===== src/rtl/asteroid_spawner.sv =====
// Spawn controller: seeds waves of large asteroids and splits hit asteroids into two children.
// Optional `score` output and its scoring logic are enabled by defining ASTEROID_SPAWNER_SCORE_EN.
module asteroid_spawner #(
  parameter int          N_UNITS   = 8,
  parameter int          WIDTH     = 640,
  parameter int          HEIGHT    = 480,
  parameter int          XLARGE    = 0,
  parameter logic [15:0] LFSR_SEED = 16'hACE1,
  localparam int         X_W       = $clog2(WIDTH),
  localparam int         Y_W       = $clog2(HEIGHT),
  localparam int         IDX_W     = $clog2(N_UNITS)
) (
  input  logic                   clk,
  input  logic                   resetN,
  input  logic                   start_done,
  input  logic                   level_start,
  input  logic [3:0]             wave_count,
  input  logic                   hit_valid,
  input  logic [IDX_W-1:0]       hit_idx,
  output logic                   hit_ready,
  input  logic [N_UNITS*X_W-1:0] unit_x,
  input  logic [N_UNITS*Y_W-1:0] unit_y,
  output logic [N_UNITS-1:0]     new_asteroid,
  output logic [N_UNITS-1:0]     asteroid_hit,
  output logic [N_UNITS*2-1:0]   ast_type,
  output logic [X_W-1:0]         x_init,
  output logic [Y_W-1:0]         y_init,
  output logic [9:0]             phase_n,
  output logic [3:0]             phase_inc_n,
  output logic [N_UNITS-1:0]     active,
  output logic                   wave_clear
`ifdef ASTEROID_SPAWNER_SCORE_EN
  ,
  output logic [15:0]            score
`endif
);

  typedef enum logic [1:0] {AST_SMALL = 2'd0, AST_MED = 2'd1, AST_LARGE = 2'd2, AST_XLARGE = 2'd3} ast_t;
  typedef enum logic [2:0] {S_IDLE, S_WAVE, S_KILL, S_SPAWN_A, S_SPAWN_B} state_t;

  localparam logic [X_W:0] WIDTH_C  = (X_W+1)'(WIDTH);
  localparam logic [Y_W:0] HEIGHT_C = (Y_W+1)'(HEIGHT);
  localparam logic [4:0]   N_C      = 5'(N_UNITS);

  state_t             state_q, state_d;
  logic               lvl_pend_q, lvl_pend_d;
  logic [15:0]        lfsr_q, lfsr_d;
  logic [N_UNITS-1:0] active_q, active_d;
  ast_t               ast_type_q [N_UNITS];
  ast_t               ast_type_d [N_UNITS];
  logic [4:0]         cnt_q, cnt_d;
  logic               k_odd_q, k_odd_d;
  logic [IDX_W-1:0]   hit_idx_q, hit_idx_d;
  logic [X_W-1:0]     hit_x_q, hit_x_d;
  logic [Y_W-1:0]     hit_y_q, hit_y_d;
  ast_t               child_q, child_d;
  logic [9:0]         phase_a_q, phase_a_d;
  logic [X_W-1:0]     x_init_q, x_init_d;
  logic [Y_W-1:0]     y_init_q, y_init_d;
  logic [9:0]         phase_q, phase_d;
  logic [3:0]         phase_inc_q, phase_inc_d;
  logic               wave_clear_q, wave_clear_d;

  logic [X_W-1:0]     unit_x_a [N_UNITS];
  logic [Y_W-1:0]     unit_y_a [N_UNITS];
  logic               free_found;
  logic [IDX_W-1:0]   free_idx;
  logic [X_W-1:0]     x_mod;
  logic [Y_W-1:0]     y_mod;
  logic               spawn;
  ast_t               spawn_type;
  logic [X_W-1:0]     spawn_x;
  logic [Y_W-1:0]     spawn_y;
  logic [9:0]         spawn_phase;

  genvar gi;
  generate
    for (gi = 0; gi < N_UNITS; gi++) begin : g_slot
      assign unit_x_a[gi]           = unit_x[gi*X_W +: X_W];
      assign unit_y_a[gi]           = unit_y[gi*Y_W +: Y_W];
      assign ast_type[gi*2 +: 2]    = ast_type_q[gi];
    end
  endgenerate

  assign active      = active_q;
  assign wave_clear  = wave_clear_q;
  assign x_init      = x_init_d;
  assign y_init      = y_init_d;
  assign phase_n     = phase_d;
  assign phase_inc_n = phase_inc_d;
  assign hit_ready   = (state_q == S_IDLE) && start_done && !lvl_pend_q;

  // Fibonacci LFSR, taps 16,14,13,11, shifting toward bit 0
  assign lfsr_d = {lfsr_q[0] ^ lfsr_q[2] ^ lfsr_q[3] ^ lfsr_q[5], lfsr_q[15:1]};

  assign x_mod = ({1'b0, lfsr_q[X_W-1:0]} >= WIDTH_C)
               ? X_W'({1'b0, lfsr_q[X_W-1:0]} - WIDTH_C) : lfsr_q[X_W-1:0];
  assign y_mod = ({1'b0, lfsr_q[Y_W-1:0]} >= HEIGHT_C)
               ? Y_W'({1'b0, lfsr_q[Y_W-1:0]} - HEIGHT_C) : lfsr_q[Y_W-1:0];

  // Lowest free slot wins: scan downward so the last hit is the lowest index
  always_comb begin
    free_found = 1'b0;
    free_idx   = '0;
    for (int i = N_UNITS-1; i >= 0; i--) begin
      if (!active_q[i]) begin
        free_found = 1'b1;
        free_idx   = IDX_W'(i);
      end
    end
  end

  always_comb begin
    state_d      = state_q;
    lvl_pend_d   = lvl_pend_q | (level_start & start_done);
    active_d     = active_q;
    ast_type_d   = ast_type_q;
    cnt_d        = cnt_q;
    k_odd_d      = k_odd_q;
    hit_idx_d    = hit_idx_q;
    hit_x_d      = hit_x_q;
    hit_y_d      = hit_y_q;
    child_d      = child_q;
    phase_a_d    = phase_a_q;
    x_init_d     = x_init_q;
    y_init_d     = y_init_q;
    phase_d      = phase_q;
    phase_inc_d  = phase_inc_q;
    new_asteroid = '0;
    asteroid_hit = '0;
    spawn        = 1'b0;
    spawn_type   = AST_LARGE;
    spawn_x      = '0;
    spawn_y      = '0;
    spawn_phase  = lfsr_q[9:0];

    case (state_q)
      S_IDLE: begin
        if (hit_valid && hit_ready) begin
          state_d   = S_KILL;
          hit_idx_d = hit_idx;
          hit_x_d   = unit_x_a[hit_idx];
          hit_y_d   = unit_y_a[hit_idx];
        end else if (start_done && lvl_pend_q) begin
          state_d    = S_WAVE;
          lvl_pend_d = level_start & start_done;
          cnt_d      = ({1'b0, wave_count} > N_C) ? N_C : {1'b0, wave_count};
          k_odd_d    = 1'b0;
        end
      end
      S_WAVE: begin
        if (cnt_q == 5'd0 || !free_found) begin
          state_d = S_IDLE;
        end else begin
          spawn   = 1'b1;
          spawn_x = k_odd_q ? '0 : x_mod;
          spawn_y = k_odd_q ? y_mod : '0;
          cnt_d   = cnt_q - 5'd1;
          k_odd_d = ~k_odd_q;
        end
      end
      S_KILL: begin
        state_d = S_IDLE;
        if (active_q[hit_idx_q]) begin
          asteroid_hit[hit_idx_q] = 1'b1;
          active_d[hit_idx_q]     = 1'b0;
          case (ast_type_q[hit_idx_q])
            AST_LARGE: begin child_d = AST_MED;   state_d = S_SPAWN_A; end
            AST_MED:   begin child_d = AST_SMALL; state_d = S_SPAWN_A; end
            AST_XLARGE: begin
              if (XLARGE != 0) begin
                child_d = AST_LARGE;
                state_d = S_SPAWN_A;
              end
            end
            default: ;
          endcase
        end
      end
      S_SPAWN_A: begin
        phase_a_d  = lfsr_q[9:0];
        spawn      = free_found;
        spawn_type = child_q;
        spawn_x    = hit_x_q;
        spawn_y    = hit_y_q;
        state_d    = S_SPAWN_B;
      end
      S_SPAWN_B: begin
        spawn_phase = phase_a_q + 10'd512;
        spawn       = free_found;
        spawn_type  = child_q;
        spawn_x     = hit_x_q;
        spawn_y     = hit_y_q;
        state_d     = S_IDLE;
      end
      default: state_d = S_IDLE;
    endcase

    if (spawn) begin
      new_asteroid[free_idx] = 1'b1;
      active_d[free_idx]     = 1'b1;
      ast_type_d[free_idx]   = spawn_type;
      x_init_d               = spawn_x;
      y_init_d               = spawn_y;
      phase_d                = spawn_phase;
      phase_inc_d            = lfsr_q[13:10];
    end

    wave_clear_d = (active_q != '0) && (active_d == '0);
  end

  always_ff @(posedge clk or negedge resetN) begin
    if (!resetN) begin
      state_q      <= S_IDLE;
      lvl_pend_q   <= 1'b0;
      lfsr_q       <= LFSR_SEED;
      active_q     <= '0;
      for (int i = 0; i < N_UNITS; i++) ast_type_q[i] <= AST_LARGE;
      cnt_q        <= '0;
      k_odd_q      <= 1'b0;
      hit_idx_q    <= '0;
      hit_x_q      <= '0;
      hit_y_q      <= '0;
      child_q      <= AST_SMALL;
      phase_a_q    <= '0;
      x_init_q     <= '0;
      y_init_q     <= '0;
      phase_q      <= '0;
      phase_inc_q  <= '0;
      wave_clear_q <= 1'b0;
    end else begin
      state_q      <= state_d;
      lvl_pend_q   <= lvl_pend_d;
      lfsr_q       <= lfsr_d;
      active_q     <= active_d;
      ast_type_q   <= ast_type_d;
      cnt_q        <= cnt_d;
      k_odd_q      <= k_odd_d;
      hit_idx_q    <= hit_idx_d;
      hit_x_q      <= hit_x_d;
      hit_y_q      <= hit_y_d;
      child_q      <= child_d;
      phase_a_q    <= phase_a_d;
      x_init_q     <= x_init_d;
      y_init_q     <= y_init_d;
      phase_q      <= phase_d;
      phase_inc_q  <= phase_inc_d;
      wave_clear_q <= wave_clear_d;
    end
  end

`ifdef ASTEROID_SPAWNER_SCORE_EN
  logic [15:0] score_q, score_d;
  logic [7:0]  score_add;
  logic [16:0] score_sum;

  always_comb begin
    score_add = 8'd0;
    if (state_q == S_KILL && active_q[hit_idx_q]) begin
      case (ast_type_q[hit_idx_q])
        AST_LARGE: score_add = 8'd20;
        AST_MED:   score_add = 8'd50;
        AST_SMALL: score_add = 8'd100;
        default:   score_add = 8'd0;
      endcase
    end
    score_sum = {1'b0, score_q} + {9'd0, score_add};
    score_d   = score_sum[16] ? 16'hFFFF : score_sum[15:0];
  end

  always_ff @(posedge clk or negedge resetN) begin
    if (!resetN) score_q <= '0;
    else         score_q <= score_d;
  end

  assign score = score_q;
`endif

endmodule


===== config.mk =====
export PLATFORM = asap7
export DESIGN_NAME = asteroid_spawner
export DESIGN_NICKNAME = d
export VERILOG_FILES = /design/src/rtl/asteroid_spawner.sv
export SDC_FILE = /design/constraint.sdc
export NUM_CORES = 1
export LEC_CHECK = 0
export ABC_AREA = 0
export ABC_CLOCK_PERIOD_IN_PS = 238
export BUFFER_PORTS_ARGS = -buffer_cell BUFx2_ASAP7_75t_R
export CORE_MARGIN = 0.75
export CORE_UTILIZATION = 49
export CORNER = BC
export DETAILED_ROUTE_END_ITERATION = 8
export PLACE_DENSITY = 0.79
export SETUP_SLACK_MARGIN = 2.0
export SLEW_MARGIN = 20
export SYNTH_ARGS = -nofsm -noshare
export SYNTH_HDL_FRONTEND = slang
export SYNTH_SLANG_ARGS = --single-unit
export TNS_END_PERCENT = 50

===== constraint.sdc =====
# times in ps, capacitances in fF
create_clock -name clk -period 238 [get_ports clk]
set_input_delay 11.9 -clock clk [delete_from_list [all_inputs] [get_ports clk]]
set_output_delay 11.9 -clock clk [all_outputs]
set_load 0.5 [all_outputs]

After elaboration in Yosys (flattened, before gate mapping)
Index checks and enable logic that the tools add are counted.
{"block": "classes", "addsub": 4, "order_cmp": 11, "eq_ne": 11, "muxes": 75, "bitwise": 12, "n_reduce_logical": 23}
{"operator": "$mux 10", "n": 8}
{"operator": "$mux 9", "n": 6}
{"operator": "$mux 8", "n": 6}
{"operator": "$mux 3", "n": 11}
{"operator": "$bmux 10 s3", "n": 1}
{"operator": "$bmux 9 s3", "n": 1}
{"operator": "$pmux 10 s2", "n": 1}
{"operator": "$mux 1", "n": 18}
{"operator": "$pmux 9 s2", "n": 1}
{"operator": "$bwmux 16", "n": 1}
{"operator": "$mux 5", "n": 3}
{"operator": "$ge 4x4->1 const B", "n": 3}
{"operator": "$mux 2", "n": 6}
{"operator": "$not 3->4", "n": 3}
{"operator": "$pmux 3 s4", "n": 1}
{"operator": "$add 10x10->10 const B", "n": 1}
{"operator": "$ge 10x10->1 const B", "n": 1}
{"operator": "$pmux 5 s2", "n": 1}
{"operator": "$sub 10x10->10 const B", "n": 1}
{"operator": "$ge 9x9->1 const B", "n": 1}
{"operator": "$sub 9x9->9 const B", "n": 1}
{"operator": "$and 8x8->8", "n": 1}
{"operator": "$logic_and 1x1->1", "n": 8}
{"operator": "$logic_not 8->1", "n": 1}
{"operator": "other kinds (36)", "n": 50}
{"block": "word_totals", "regBits": 118, "in_bits": 164, "output_inout_bits": 75, "elab_cells": 160}

Depth between registers and ports, before layout
Gate-level depths: netlist of run 1.
{"block": "depth", "depth_word": 16, "ltp_mapped": 9}

Worst setup path before layout of run 1
OpenSTA, ideal clock, no wires.
{"block": "synth_timing", "path_type": "reg-to-reg", "from": "reg cnt_q[0]", "to": "reg wave_clear_q, in the netlist wave_clear", "t_arrival_ps": 230.2, "t_required_ps": 233.1, "path_slack_ps": 2.9, "stages_incl_launch_ff": 9, "path_buffers": 1, "period_less_slack_ps": 235.1, "path_cell_list": "DFFASRHQNx1 -> BUFx6f -> AND5x1 -> OR4x1 -> AND3x2 -> OR2x6 -> OR4x2 -> OA211x2 -> AND4x2"}
{"block": "synth_via", "elab_chain_cells": 7}
{"item": "start, declared", "line_no": "51", "text": "logic [4:0] cnt_q, cnt_d;"}
{"item": "start signal, assigned", "line_no": "237", "text": "cnt_q <= cnt_d;"}
{"item": "$logic_not 5->1", "line_no": "152", "text": "if (cnt_q == 5'd0 || !free_found) begin"}
{"item": "$logic_or 1x1->1", "line_no": "152"}
{"item": "$mux 1", "line_no": "152"}
{"item": "$pmux 1 s2", "line_no": "137", "text": "case (state_q)"}
{"item": "$mux 8", "line_no": "199", "text": "if (spawn) begin"}
{"item": "$logic_not 8->1", "line_no": "209", "text": "wave_clear_d = (active_q != '0) && (active_d == '0);"}
{"item": "$logic_and 1x1->1", "line_no": "209"}
{"item": "named net wave_clear_d", "line_no": "62", "text": "logic wave_clear_q, wave_clear_d;"}
{"item": "end signal, assigned", "line_no": "248", "text": "wave_clear_q <= wave_clear_d;"}
{"item": "end, declared", "line_no": "62"}
The timed path passes the listed nets, and every way through them passes these cells.
A chain may end at the register's enable or synchronous reset.

Worst setup path in the final report of run 1
{"block": "layout_timing", "from": "reg cnt_q[4]", "to": "out x_init[3]"}
{"block": "layout_via", "elab_chain_cells": 5, "word_cells_on_any_way": 7, "classes_between": "mux (5); reduce/logical (2)"}
{"item": "$logic_not 5->1 (*)", "line_no": "152"}
{"item": "$logic_or 1x1->1 (*)", "line_no": "152"}
{"item": "$mux 10 / $mux 1 (equally long branches)", "line_no": "152"}
{"item": "$pmux 10 s2 / $pmux 1 s2 (equally long branches)", "line_no": "137"}
{"item": "$mux 10 (*)", "line_no": "199"}
{"item": "end, declared", "line_no": "26", "text": "output logic [X_W-1:0] x_init,"}
Mark *: on every way between the ends. The rest lies on a longest branch, timed or not.

==> results of run 1 <==
## final timing paths
path | startpoint | endpoint | depth (start not counted)
min | hit_valid | hit_idx_q[0]$_DFFE_PN0P_ | 5
max in group asynchronous | resetN | ast_type[5]$_DFFE_PN1P_ | 5
min in group asynchronous | resetN | lfsr_q[8]$_DFF_PN0_ | 5
min reg2reg | lfsr_q[15]$_DFF_PN1_ | lfsr_q[14]$_DFF_PN0_ | 1
max reg2reg | state_q[0]$_DFFE_PN0P_ | ast_type[5]$_DFFE_PN1P_ | 9
max | cnt_q[4]$_DFFE_PN0P_ | x_init[3] | 8
## report_power, final
group          total, mW  switching (mW)  internal [mW]
Combinational       2.61            1.20           1.41
Sequential          1.26           0.196           1.06
Clock              0.902           0.311          0.591
Total               4.77            1.71           3.06
## layout by cell type (no fill, tap or decap), types with 11 or more instances in the layout
master and instances:
BUFx6f 11, OA211x2 119, TIEHIx1 117, AOI21x1 40
OR3x1 48, INVx1 148, AND3x1 33, OR2x2 11
OA21x2 25, AO21x1 61, DFFASRHQNx1 117, NAND2x1 117
NOR2x1 15, AND2x2 23, BUFx10 17, BUFx3 72
BUFx2 243
## cell type report
cell class / instances / area (sq um)
fill: 1153 / 71.6
sequential: 117 / 44.4
tie: 117 / 5.12
timing repair buffer: 329 / 26.8
multi-input combinational: 532 / 53.1
clock buffer: 27 / 5.04
clock inverter: 5 / 0.394
tap: 108 / 3.15
inverter: 155 / 6.90
## per-layer routing
metal / wire length [um] / track usage, % / vias to the layer above
M5: 98 / 3.46 / 0
M2: 930 / 27.1 / 4915
M6: 0 / 0 / 0
M1: - / - / 3582
M7: 0 / 0 / -
M3: 1300 / 23.6 / 751
M4: 405 / 5.85 / 111
## cell families (layout without fill, tap and decap cells)
family | count (synthesis) | count (layout) | synth area share (%)
and+or+nand+nor | 274 | 274 | 22.6
AOI/OAI and AO/OA | 254 | 254 | 25.4
buffers and inverters | 213 | 516 | 10.3
DFF | 117 | 117 | 41.0
xor gates and xnor gates | 4 | 4 | 0.593
other | 1 | 117 | 0.0404
## sequential cells by signal, summed over array words and instances, names as in the netlist
signal       cells
hit_idx_q        3
active           8
phase_q         10
child_q          1
hit_y_q          9
ast_type        16
x_init_q        10
lvl_pend_q       1
phase_a_q       10
y_init_q         9
phase_inc_q      4
k_odd_q          1
wave_clear       1
lfsr_q          16
cnt_q            5
state_q          3
hit_x_q         10
## worst min-delay path: stages
cell and delay [ps]:
BUFx2 11, BUFx2 13, BUFx2 14, AND3x1 12
AO21x1 12
## timing repair
action                     in CTS  in global routing
hold endpoints to repair      105                  0
gates cloned                    1                  4
pin swaps                      10                 24
setup buffers                   5                  9
setup endpoints to repair      49                 52
resized for setup              17                 28
hold buffers                   23                  0
## metrics by stage
stage	cells	power [mW]	instance area, sq um	hold slack (ps)	utilization [%]
final	1390	4.77	145	0.916	66.9
after global routing	1390	4.93	145	0.545	66.9
after CTS	1377	4.58	143	0.164	66.0
after detailed placement	1316	3.60	135	21.3	62.2
after global placement	1316	3.58	135	20.9	62.2
after floorplan	979	2.87	113	-13.9	-
==> metrics.yaml, run 1 <==
drive_above_1_share_pct: 43.8
ys_ff_latch: 117
cts_max_path_buffers: 2
required_ps: 226
max_slew_margin_pct: 65.6
critPathSlowestCell: "DFFASRHQNx1"
violations: "negative setup slack"
syn_area_per_cell_sq_um: 0.125
io_pins: 239
drt_wl_total_um: 2730
ant_nets: 0
drc: 0
synth_top_flop_cell: "DFFASRHQNx1"
tns_ps: -1993
grt_pass1_wl_um: 4190
syn-instance-count: 863
root_buffer: "BUFx4"
rows: 54
clk_pin_slew_worst_paths_ps: 11
design.die.area_sq_um: 268
drv_slew: 0
yosysMostFrequentCell: "INVx1"
coreArea_sq_um: 217
r2r_setup_slack_ps: -6
synth_common_cells: "INVx1 (152), OA211x2 (119), DFFASRHQNx1 (117), NAND2x1 (117), AO21x1 (62)"
grt_usage_pct: 12.2
critPathKind: "reg2out"
ys_seq_area_share_pct: 41.0
firstDrtPassIters: 4
period_share_pct: 121
grt_max_degree: 43
cts_sinks: 117
clock_latency_ps: 61
worst_setup_path_start_kind: "register"
dieWidth_um: 16.4
finalCriticalPeriod_ps: 289
final-hold-violation-count: 0
max_freq_ghz: 3.46
via_per_inst: 6.73
tightest_slew_ps: 110
die_h_um: 16.4
drt_iter0_drc: 239
gp_congestion: 0.614
critical_path.top_delay_family: "simple AND/OR/NAND/NOR gates"
outcome: "finished, violations left"
path_max_fanout: 6
ys_types: 32
skew_ps: 3.56
h-tree-depth: 4
cp-end-kind: "output pin"
ir_drop_v: 0.0129
critical_path.max_stage_delay_ps: 42
nNetsFinal: 1433
cp_common_cell: "BUFx3"
max_cap_violations: 0
worstPathCellList: "AND5x1, OR4x1, OR3x1, BUFx3, OR2x2, OA211x2, AOI21x1, BUFx3"
via_count: 9359
wire_per_inst_um: 1.97
hp-class: "in2reg"
pre_cts_ws_ps: 8.22
cts_tree: "done"
async_flop_share_pct: 100
power_leakage_nw: 83.1
rsz0062_at_grt: "yes"
portBuffers: 238
worst_slack_ps: -50.7
areaGrowthSynthToFinish_pct: 34.0
setup_viol: 52
cts_buffers: 17
hpwl_um: 2030
cellPowerDensity_nw_per_um2: 32900
yosysTopAreaCell: "DFFASRHQNx1"
synthTopCellsByArea: "DFFASRHQNx1 (41%), OA211x2 (13%), NAND2x1 (9.5%)"
synth_top_area_share_pct: 41.0
overflow: 0
antenna_cells: 0
cp_num_buf_inv: 2
initial_core_util_pct: 50.0
synth_warnings: 1
first_global_vias: 8619
critical_path_arrival_ps: 277
synth.cell_area_sq_um: 108
(Power assumes the default switching activity.)
==> run 2: changes to the inputs <==
CAP_MARGIN = 20   (was unset)
PLACE_DENSITY = 0.85   (was 0.79)
==> metrics.yaml, run 2 (synthesis results as in run 1) <==
outcome: "finished, violations left"  # unchanged
violations: "negative setup slack"  # unchanged
rr_endpoint: "ast_type[4]$_DFFE_PN0P_"  # was ast_type[5]$_DFFE_PN1P_
grt_pass1_wl_um: 4270  # was 4190 um
cts_max_path_buffers: 2  # unchanged
period_share_pct: 124  # was 121%
required_ps: 226  # about the same
ant_nets: 0  # unchanged
r2r-start: "cnt_q[0]$_DFFE_PN0P_"  # was state_q[0]$_DFFE_PN0P_
nNetsFinal: 1432  # was 1,433
netSwitchingFraction_pct: 36.0  # was 35.8%
worst-r2r-cell-count: 9  # unchanged
drv_slew: 0  # unchanged
max_cap_violations: 0  # unchanged
antenna_cells: 0  # unchanged
cts_sinks: 117  # unchanged
placed_cells: 1321  # was 1,316
firstDrtPassIters: 4  # unchanged
fin_area_sq_um: 145  # about the same
grt_usage_pct: 12.6  # was 12.2%
ir_drop_v: 0.0135  # was 0.0129 V
worst_slack_ps: -57.1  # was -50.7 ps
drc: 0  # unchanged
h-tree-depth: 4  # unchanged
root_buffer: "BUFx4"  # unchanged
io_pins: 239  # unchanged
critical_path_arrival_ps: 283  # was 277 ps
p_clk_share_pct: 19.4  # was 18.9%
worst_setup_path_start_kind: "register"  # unchanged
final_common_cell: "BUFx2"  # unchanged
dpl_cell_area_sq_um: 135  # about the same
wire_per_inst_um: 2.00  # was 1.97 um
via_count: 9512  # was 9,359
initial_core_util_pct: 50.0  # unchanged
hp-class: "in2async"  # was in2reg
drt_wl_total_um: 2770  # was 2730 um
areaGrowthSynthToFinish_pct: 33.6  # was 34.0%
mostFrequentLayoutCells: "BUFx2 (237), INVx1 (150), OA211x2 (119)"  # was BUFx2 (243), INVx1 (148), OA211x2 (119)
combPwrFrac_pct: 54.2  # was 54.7%
gp_congestion: 0.631  # was 0.614
p_seq_share_pct: 26.4  # about the same
max_slew_margin_pct: 59.4  # was 65.6%
design.die.area_sq_um: 268  # unchanged
max_freq_ghz: 3.39  # was 3.46 GHz
worstPathCellList: "AND5x1, OR4x1, AND3x4, BUFx6f, NOR2x2, BUFx4f, OA211x2, AOI21x1, BUFx2"  # was AND5x1, OR4x1, OR3x1, BUFx3, OR2x2, OA211x2, AOI21x1, BUFx3
cp-end-kind: "output pin"  # unchanged
rsz0062_at_grt: "yes"  # unchanged
cellPowerDensity_nw_per_um2: 32900  # about the same
portBuffers: 238  # unchanged
drt_iter0_drc: 234  # was 239
cts_buffers: 17  # unchanged
finalCriticalPeriod_ps: 295  # was 289 ps
critPathKind: "reg2out"  # unchanged
dieWidth_um: 16.4  # unchanged
switchingPower_mw: 1.71  # about the same
intPower_mw: 3.04  # was 3.06 mW
overflow: 0  # unchanged
critPathSlowestCell: "DFFASRHQNx1"  # unchanged
rows: 54  # unchanged
hpwl_um: 2100  # was 2030 um
clock_latency_ps: 62  # was 61 ps
drive_above_1_share_pct: 43.6  # was 43.8%
setup_viol: 57  # was 52
cts_tree: "done"  # unchanged
instances_no_fill: 1388  # was 1,390
clk_pin_slew_worst_paths_ps: 11  # about the same
skew_ps: 3.50  # was 3.56 ps
coreArea_sq_um: 217  # unchanged
path_max_fanout: 6  # unchanged
via_per_inst: 6.85  # was 6.73
final-hold-violation-count: 0  # unchanged
r2r_setup_slack_ps: -5  # was -6 ps
power_leakage_nw: 82.2  # was 83.1 nW
tightest_slew_ps: 130  # was 110 ps
die_h_um: 16.4  # unchanged
first_global_vias: 8663  # was 8,619
grt_max_degree: 42  # was 43
critical_path.max_stage_delay_ps: 42  # about the same
run 2: changes by cell type in the layout (fill, tap and decap cells not counted), moves of 2 or more:
cell	delta
AND2x4	-2
BUFx12	+2
BUFx8	-2
BUFx3	+5
BUFx6f	+2
INVx3	-3
AND2x2	+2
INVx1	+2
INVx2	-2
INVx4	+2
BUFx2	-6
run 2: per-stage QoR:
step / hold WS, ps / worst slack (ps) / power, mW / TNS, ps / utilization (%)
after floorplan: -13.9 / 2.87 / 2.87 / 0 / -
after global placement: 26.8 / 10.8 / 3.56 / 0 / 62.3
after detailed placement: 27.0 / 7.87 / 3.60 / 0 / 62.3
after CTS: 0.548 / -53.8 / 4.61 / -2071 / 65.9
after global routing: 1.56 / -65.0 / 4.90 / -2705 / 66.7
final: 1.61 / -57.1 / 4.76 / -2294 / 66.7
run 2: worst max-delay path: cells and delay by family (launching register included):
| family | cells | cell delay (ps) |
|---|---|---|
| AOI/OAI and AO/OA | 2 | 43 |
| buffers and inverters | 3 | 47 |
| DFF | 1 | 42 |
| and+or+nand+nor | 4 | 87 |
run 2: how the worst max path moves through the flow:
stage / depth (start not counted) / slack (ps) / start / end
floorplan: 8 / 3 / cnt_q[0]$_DFFE_PN0P_ / wave_clear$_DFF_PN0_
global placement: 8 / 11 / cnt_q[4]$_DFFE_PN0P_ / x_init[2]
detailed placement: 8 / 8 / cnt_q[4]$_DFFE_PN0P_ / x_init[3]
CTS: 8 / -54 / cnt_q[0]$_DFFE_PN0P_ / x_init[1]
global route: 9 / -65 / cnt_q[0]$_DFFE_PN0P_ / x_init[8]
finish: 9 / -57 / cnt_q[0]$_DFFE_PN0P_ / x_init[8]
run 2: final cells by class:
class / count / area, sq um
clock buffers: 27 / 5.16
clock inverters: 4 / 0.350
fillers: 1109 / 72.0
inverters: 155 / 6.87
multi-input cells: 532 / 53.1
flip-flops and latches: 117 / 44.4
well taps: 108 / 3.15
tie cells: 117 / 5.12
repair buffers: 328 / 26.4
run 2: power by group through the flow:
stage,clock [mW],combinational [mW],sequential (mW)
floorplan,0,1.61,1.26
global placement,0,2.29,1.27
detailed placement,0,2.32,1.27
CTS,0.927,2.42,1.26
global route,0.951,2.68,1.27
finish,0.922,2.58,1.26
run 2: repair_timing:
item | CTS | global route
resized for setup | 15 | 29
hold endpoints to repair | 46 | 0
cloned | 1 | 1
hold buffers | 22 | 0
setup endpoints to repair | 49 | 50
pin swaps | 4 | 7
setup buffers | 4 | 8
run 2: metal layers:
metal	vias to the layer above	wire length, um	GRT usage, %
M1	3579	-	-
M2	4976	924	28.3
M3	834	1350	24.8
M4	123	416	5.84
M5	0	80	2.83
M6	0	0	0
M7	-	0	0
==> run 3: changes to the inputs <==
SKIP_LAST_GASP = 1   (was unset)
==> metrics.yaml, run 3 (synthesis results as in run 1) <==
outcome: "finished, violations left"  # unchanged
violations: "negative setup slack"  # unchanged
hpwl_um: 2100  # unchanged
worst_setup_path_start_kind: "register"  # unchanged
clk_pin_slew_worst_paths_ps: 11  # about the same
via_count: 9589  # was 9,512
design.die.area_sq_um: 268  # unchanged
finalCriticalPeriod_ps: 294  # was 295 ps
register_area_sq_um: 44.4  # unchanged
io_pins: 239  # unchanged
wire_per_inst_um: 2.01  # was 2.00 um
path_max_fanout: 5  # was 6
grt_pass1_wl_um: 4270  # about the same
critical_path.top_delay_family: "simple AND/OR/NAND/NOR gates"  # unchanged
critical_path_arrival_ps: 282  # was 283 ps
mostFrequentLayoutCells: "BUFx2 (239), INVx1 (152), OA211x2 (119)"  # was BUFx2 (237), INVx1 (150), OA211x2 (119)
first_global_vias: 8635  # was 8,663
final-hold-violation-count: 0  # unchanged
critPathKind: "reg2out"  # unchanged
cts_buffers: 17  # unchanged
rows: 54  # unchanged
portBuffers: 238  # unchanged
period_share_pct: 124  # about the same
ir_drop_v: 0.0133  # was 0.0135 V
dieWidth_um: 16.4  # unchanged
post-route-util_pct: 66.9  # was 66.7%
clock_latency_ps: 62  # about the same
hold-worst-slack_ps: 1.83  # was 1.61 ps
h-tree-depth: 4  # unchanged
grt_usage_pct: 12.6  # about the same
die_h_um: 16.4  # unchanged
root_buffer: "BUFx4"  # unchanged
skew_ps: 3.43  # was 3.50 ps
drt_wl_total_um: 2800  # was 2770 um
coreArea_sq_um: 217  # unchanged
via_per_inst: 6.88  # was 6.85
gp_congestion: 0.631  # unchanged
cellPowerDensity_nw_per_um2: 33400  # was 32,900 nW/um^2
nNetsFinal: 1438  # was 1,432
drive_above_1_share_pct: 43.4  # was 43.6%
final_common_cell: "BUFx2"  # unchanged
hp-class: "in2async"  # unchanged
required_ps: 226  # about the same
ant_nets: 0  # unchanged
pre_cts_ws_ps: 7.87  # unchanged
worstPathCellList: "AND5x1, OR4x1, AND3x4, OR2x6, BUFx6f, OR4x2, INVx3, BUFx2"  # was AND5x1, OR4x1, AND3x4, BUFx6f, NOR2x2, BUFx4f, OA211x2, AOI21x1, BUFx2
cts_tree: "done"  # unchanged
areaGrowthSynthToFinish_pct: 33.9  # was 33.6%
tns_ps: -2125  # was -2294 ps
cp-end-kind: "output pin"  # unchanged
power_leakage_nw: 82.3  # was 82.2 nW
critical_path.max_stage_delay_ps: 42  # about the same
p_total_mw: 4.84  # was 4.76 mW
cts_max_path_buffers: 2  # unchanged
tightest_slew_ps: 130  # about the same
initial_core_util_pct: 50.0  # unchanged
cts_sinks: 117  # unchanged
antenna_cells: 0  # unchanged
critPathLaunch: "cnt_q[0]$_DFFE_PN0P_"  # unchanged
r2r-start: "cnt_q[0]$_DFFE_PN0P_"  # unchanged
cp_num_buf_inv: 3  # unchanged
n_fill_cell: 1111  # was 1,109
max_cap_violations: 0  # unchanged
firstDrtPassIters: 4  # unchanged
overflow: 0  # unchanged
rsz0062_at_grt: "yes"  # unchanged
max_freq_ghz: 3.40  # was 3.39 GHz
drv_slew: 0  # unchanged
setup_viol: 57  # unchanged
worst_slack_ps: -56.2  # was -57.1 ps
max_slew_margin_pct: 59.3  # was 59.4%
critPathSlowestCell: "DFFASRHQNx1"  # unchanged
drt_iter0_drc: 266  # was 234
multi_input_area_sq_um: 52.9  # was 53.1 sq um
grt_max_degree: 42  # unchanged
drc: 0  # unchanged
-- run 3: layout make-up --
| type | instances | share of cell area [%] |
|---|---|---|
| tap | 108 | 2.17 |
| sequential | 117 | 30.6 |
| timing repair buffer | 334 | 18.7 |
| multi-input combinational | 532 | 36.5 |
| clock buffer | 27 | 3.56 |
| clock inverter | 4 | 0.242 |
| tie | 117 | 3.53 |
| inverter | 155 | 4.72 |
-- run 3: path summary, 6_finish.rpt --
kind	endpoint	slack, ps	cells after the start
worst max register to register	wave_clear$_DFF_PN0_	-11	8
worst max-delay path	new_asteroid[2]	-56	8
min in group clk	hit_idx_q[0]$_DFFE_PN0P_	3	5
worst min register to register	lfsr_q[14]$_DFF_PN0_	29	1
worst min-delay path	phase_a_q[6]$_DFFE_PN0P_	2	5
max in group asynchronous	lfsr_q[13]$_DFF_PN1_	148	5
-- run 3: through the flow --
step,cell area [sq um],std cells
after floorplan,113,979
after global placement,135,1321
after detailed placement,135,1321
after CTS,143,1379
after global routing,145,1394
final,145,1394
-- run 3: repair_timing --
| action | 4_1_cts | 5_1_grt |
|---|---|---|
| gates resized for setup | 10 | 27 |
| pin swaps | 3 | 11 |
| endpoints found under the hold margin | 46 | 0 |
| cloned | 1 | 4 |
| setup buffers | 4 | 11 |
| setup endpoints to repair | 49 | 50 |
| hold buffers | 22 | 0 |
-- run 3: where the power goes --
part	switching (mW)	internal, mW
combinational	1.22	1.43
clock	0.314	0.609
sequential	0.196	1.06
-- run 3: worst reg2reg max path: cells and delay by family, from the launching register on --
family	cells	stage delay [ps]
and+or+nand+nor	6	157
DFF	1	42
AOI/OAI and AO/OA	1	31
buffers and inverters	1	15
-- run 3: layer usage --
layer  GRT usage (%)  vias to the layer above  wire length (um)
M1                 -                     3591                 -
M2              28.4                     5018               923
M3              24.8                      853              1360
M4              5.84                      127               430
M5              2.83                        0                88
M6                 0                        0                 0
M7                 0                        -                 0
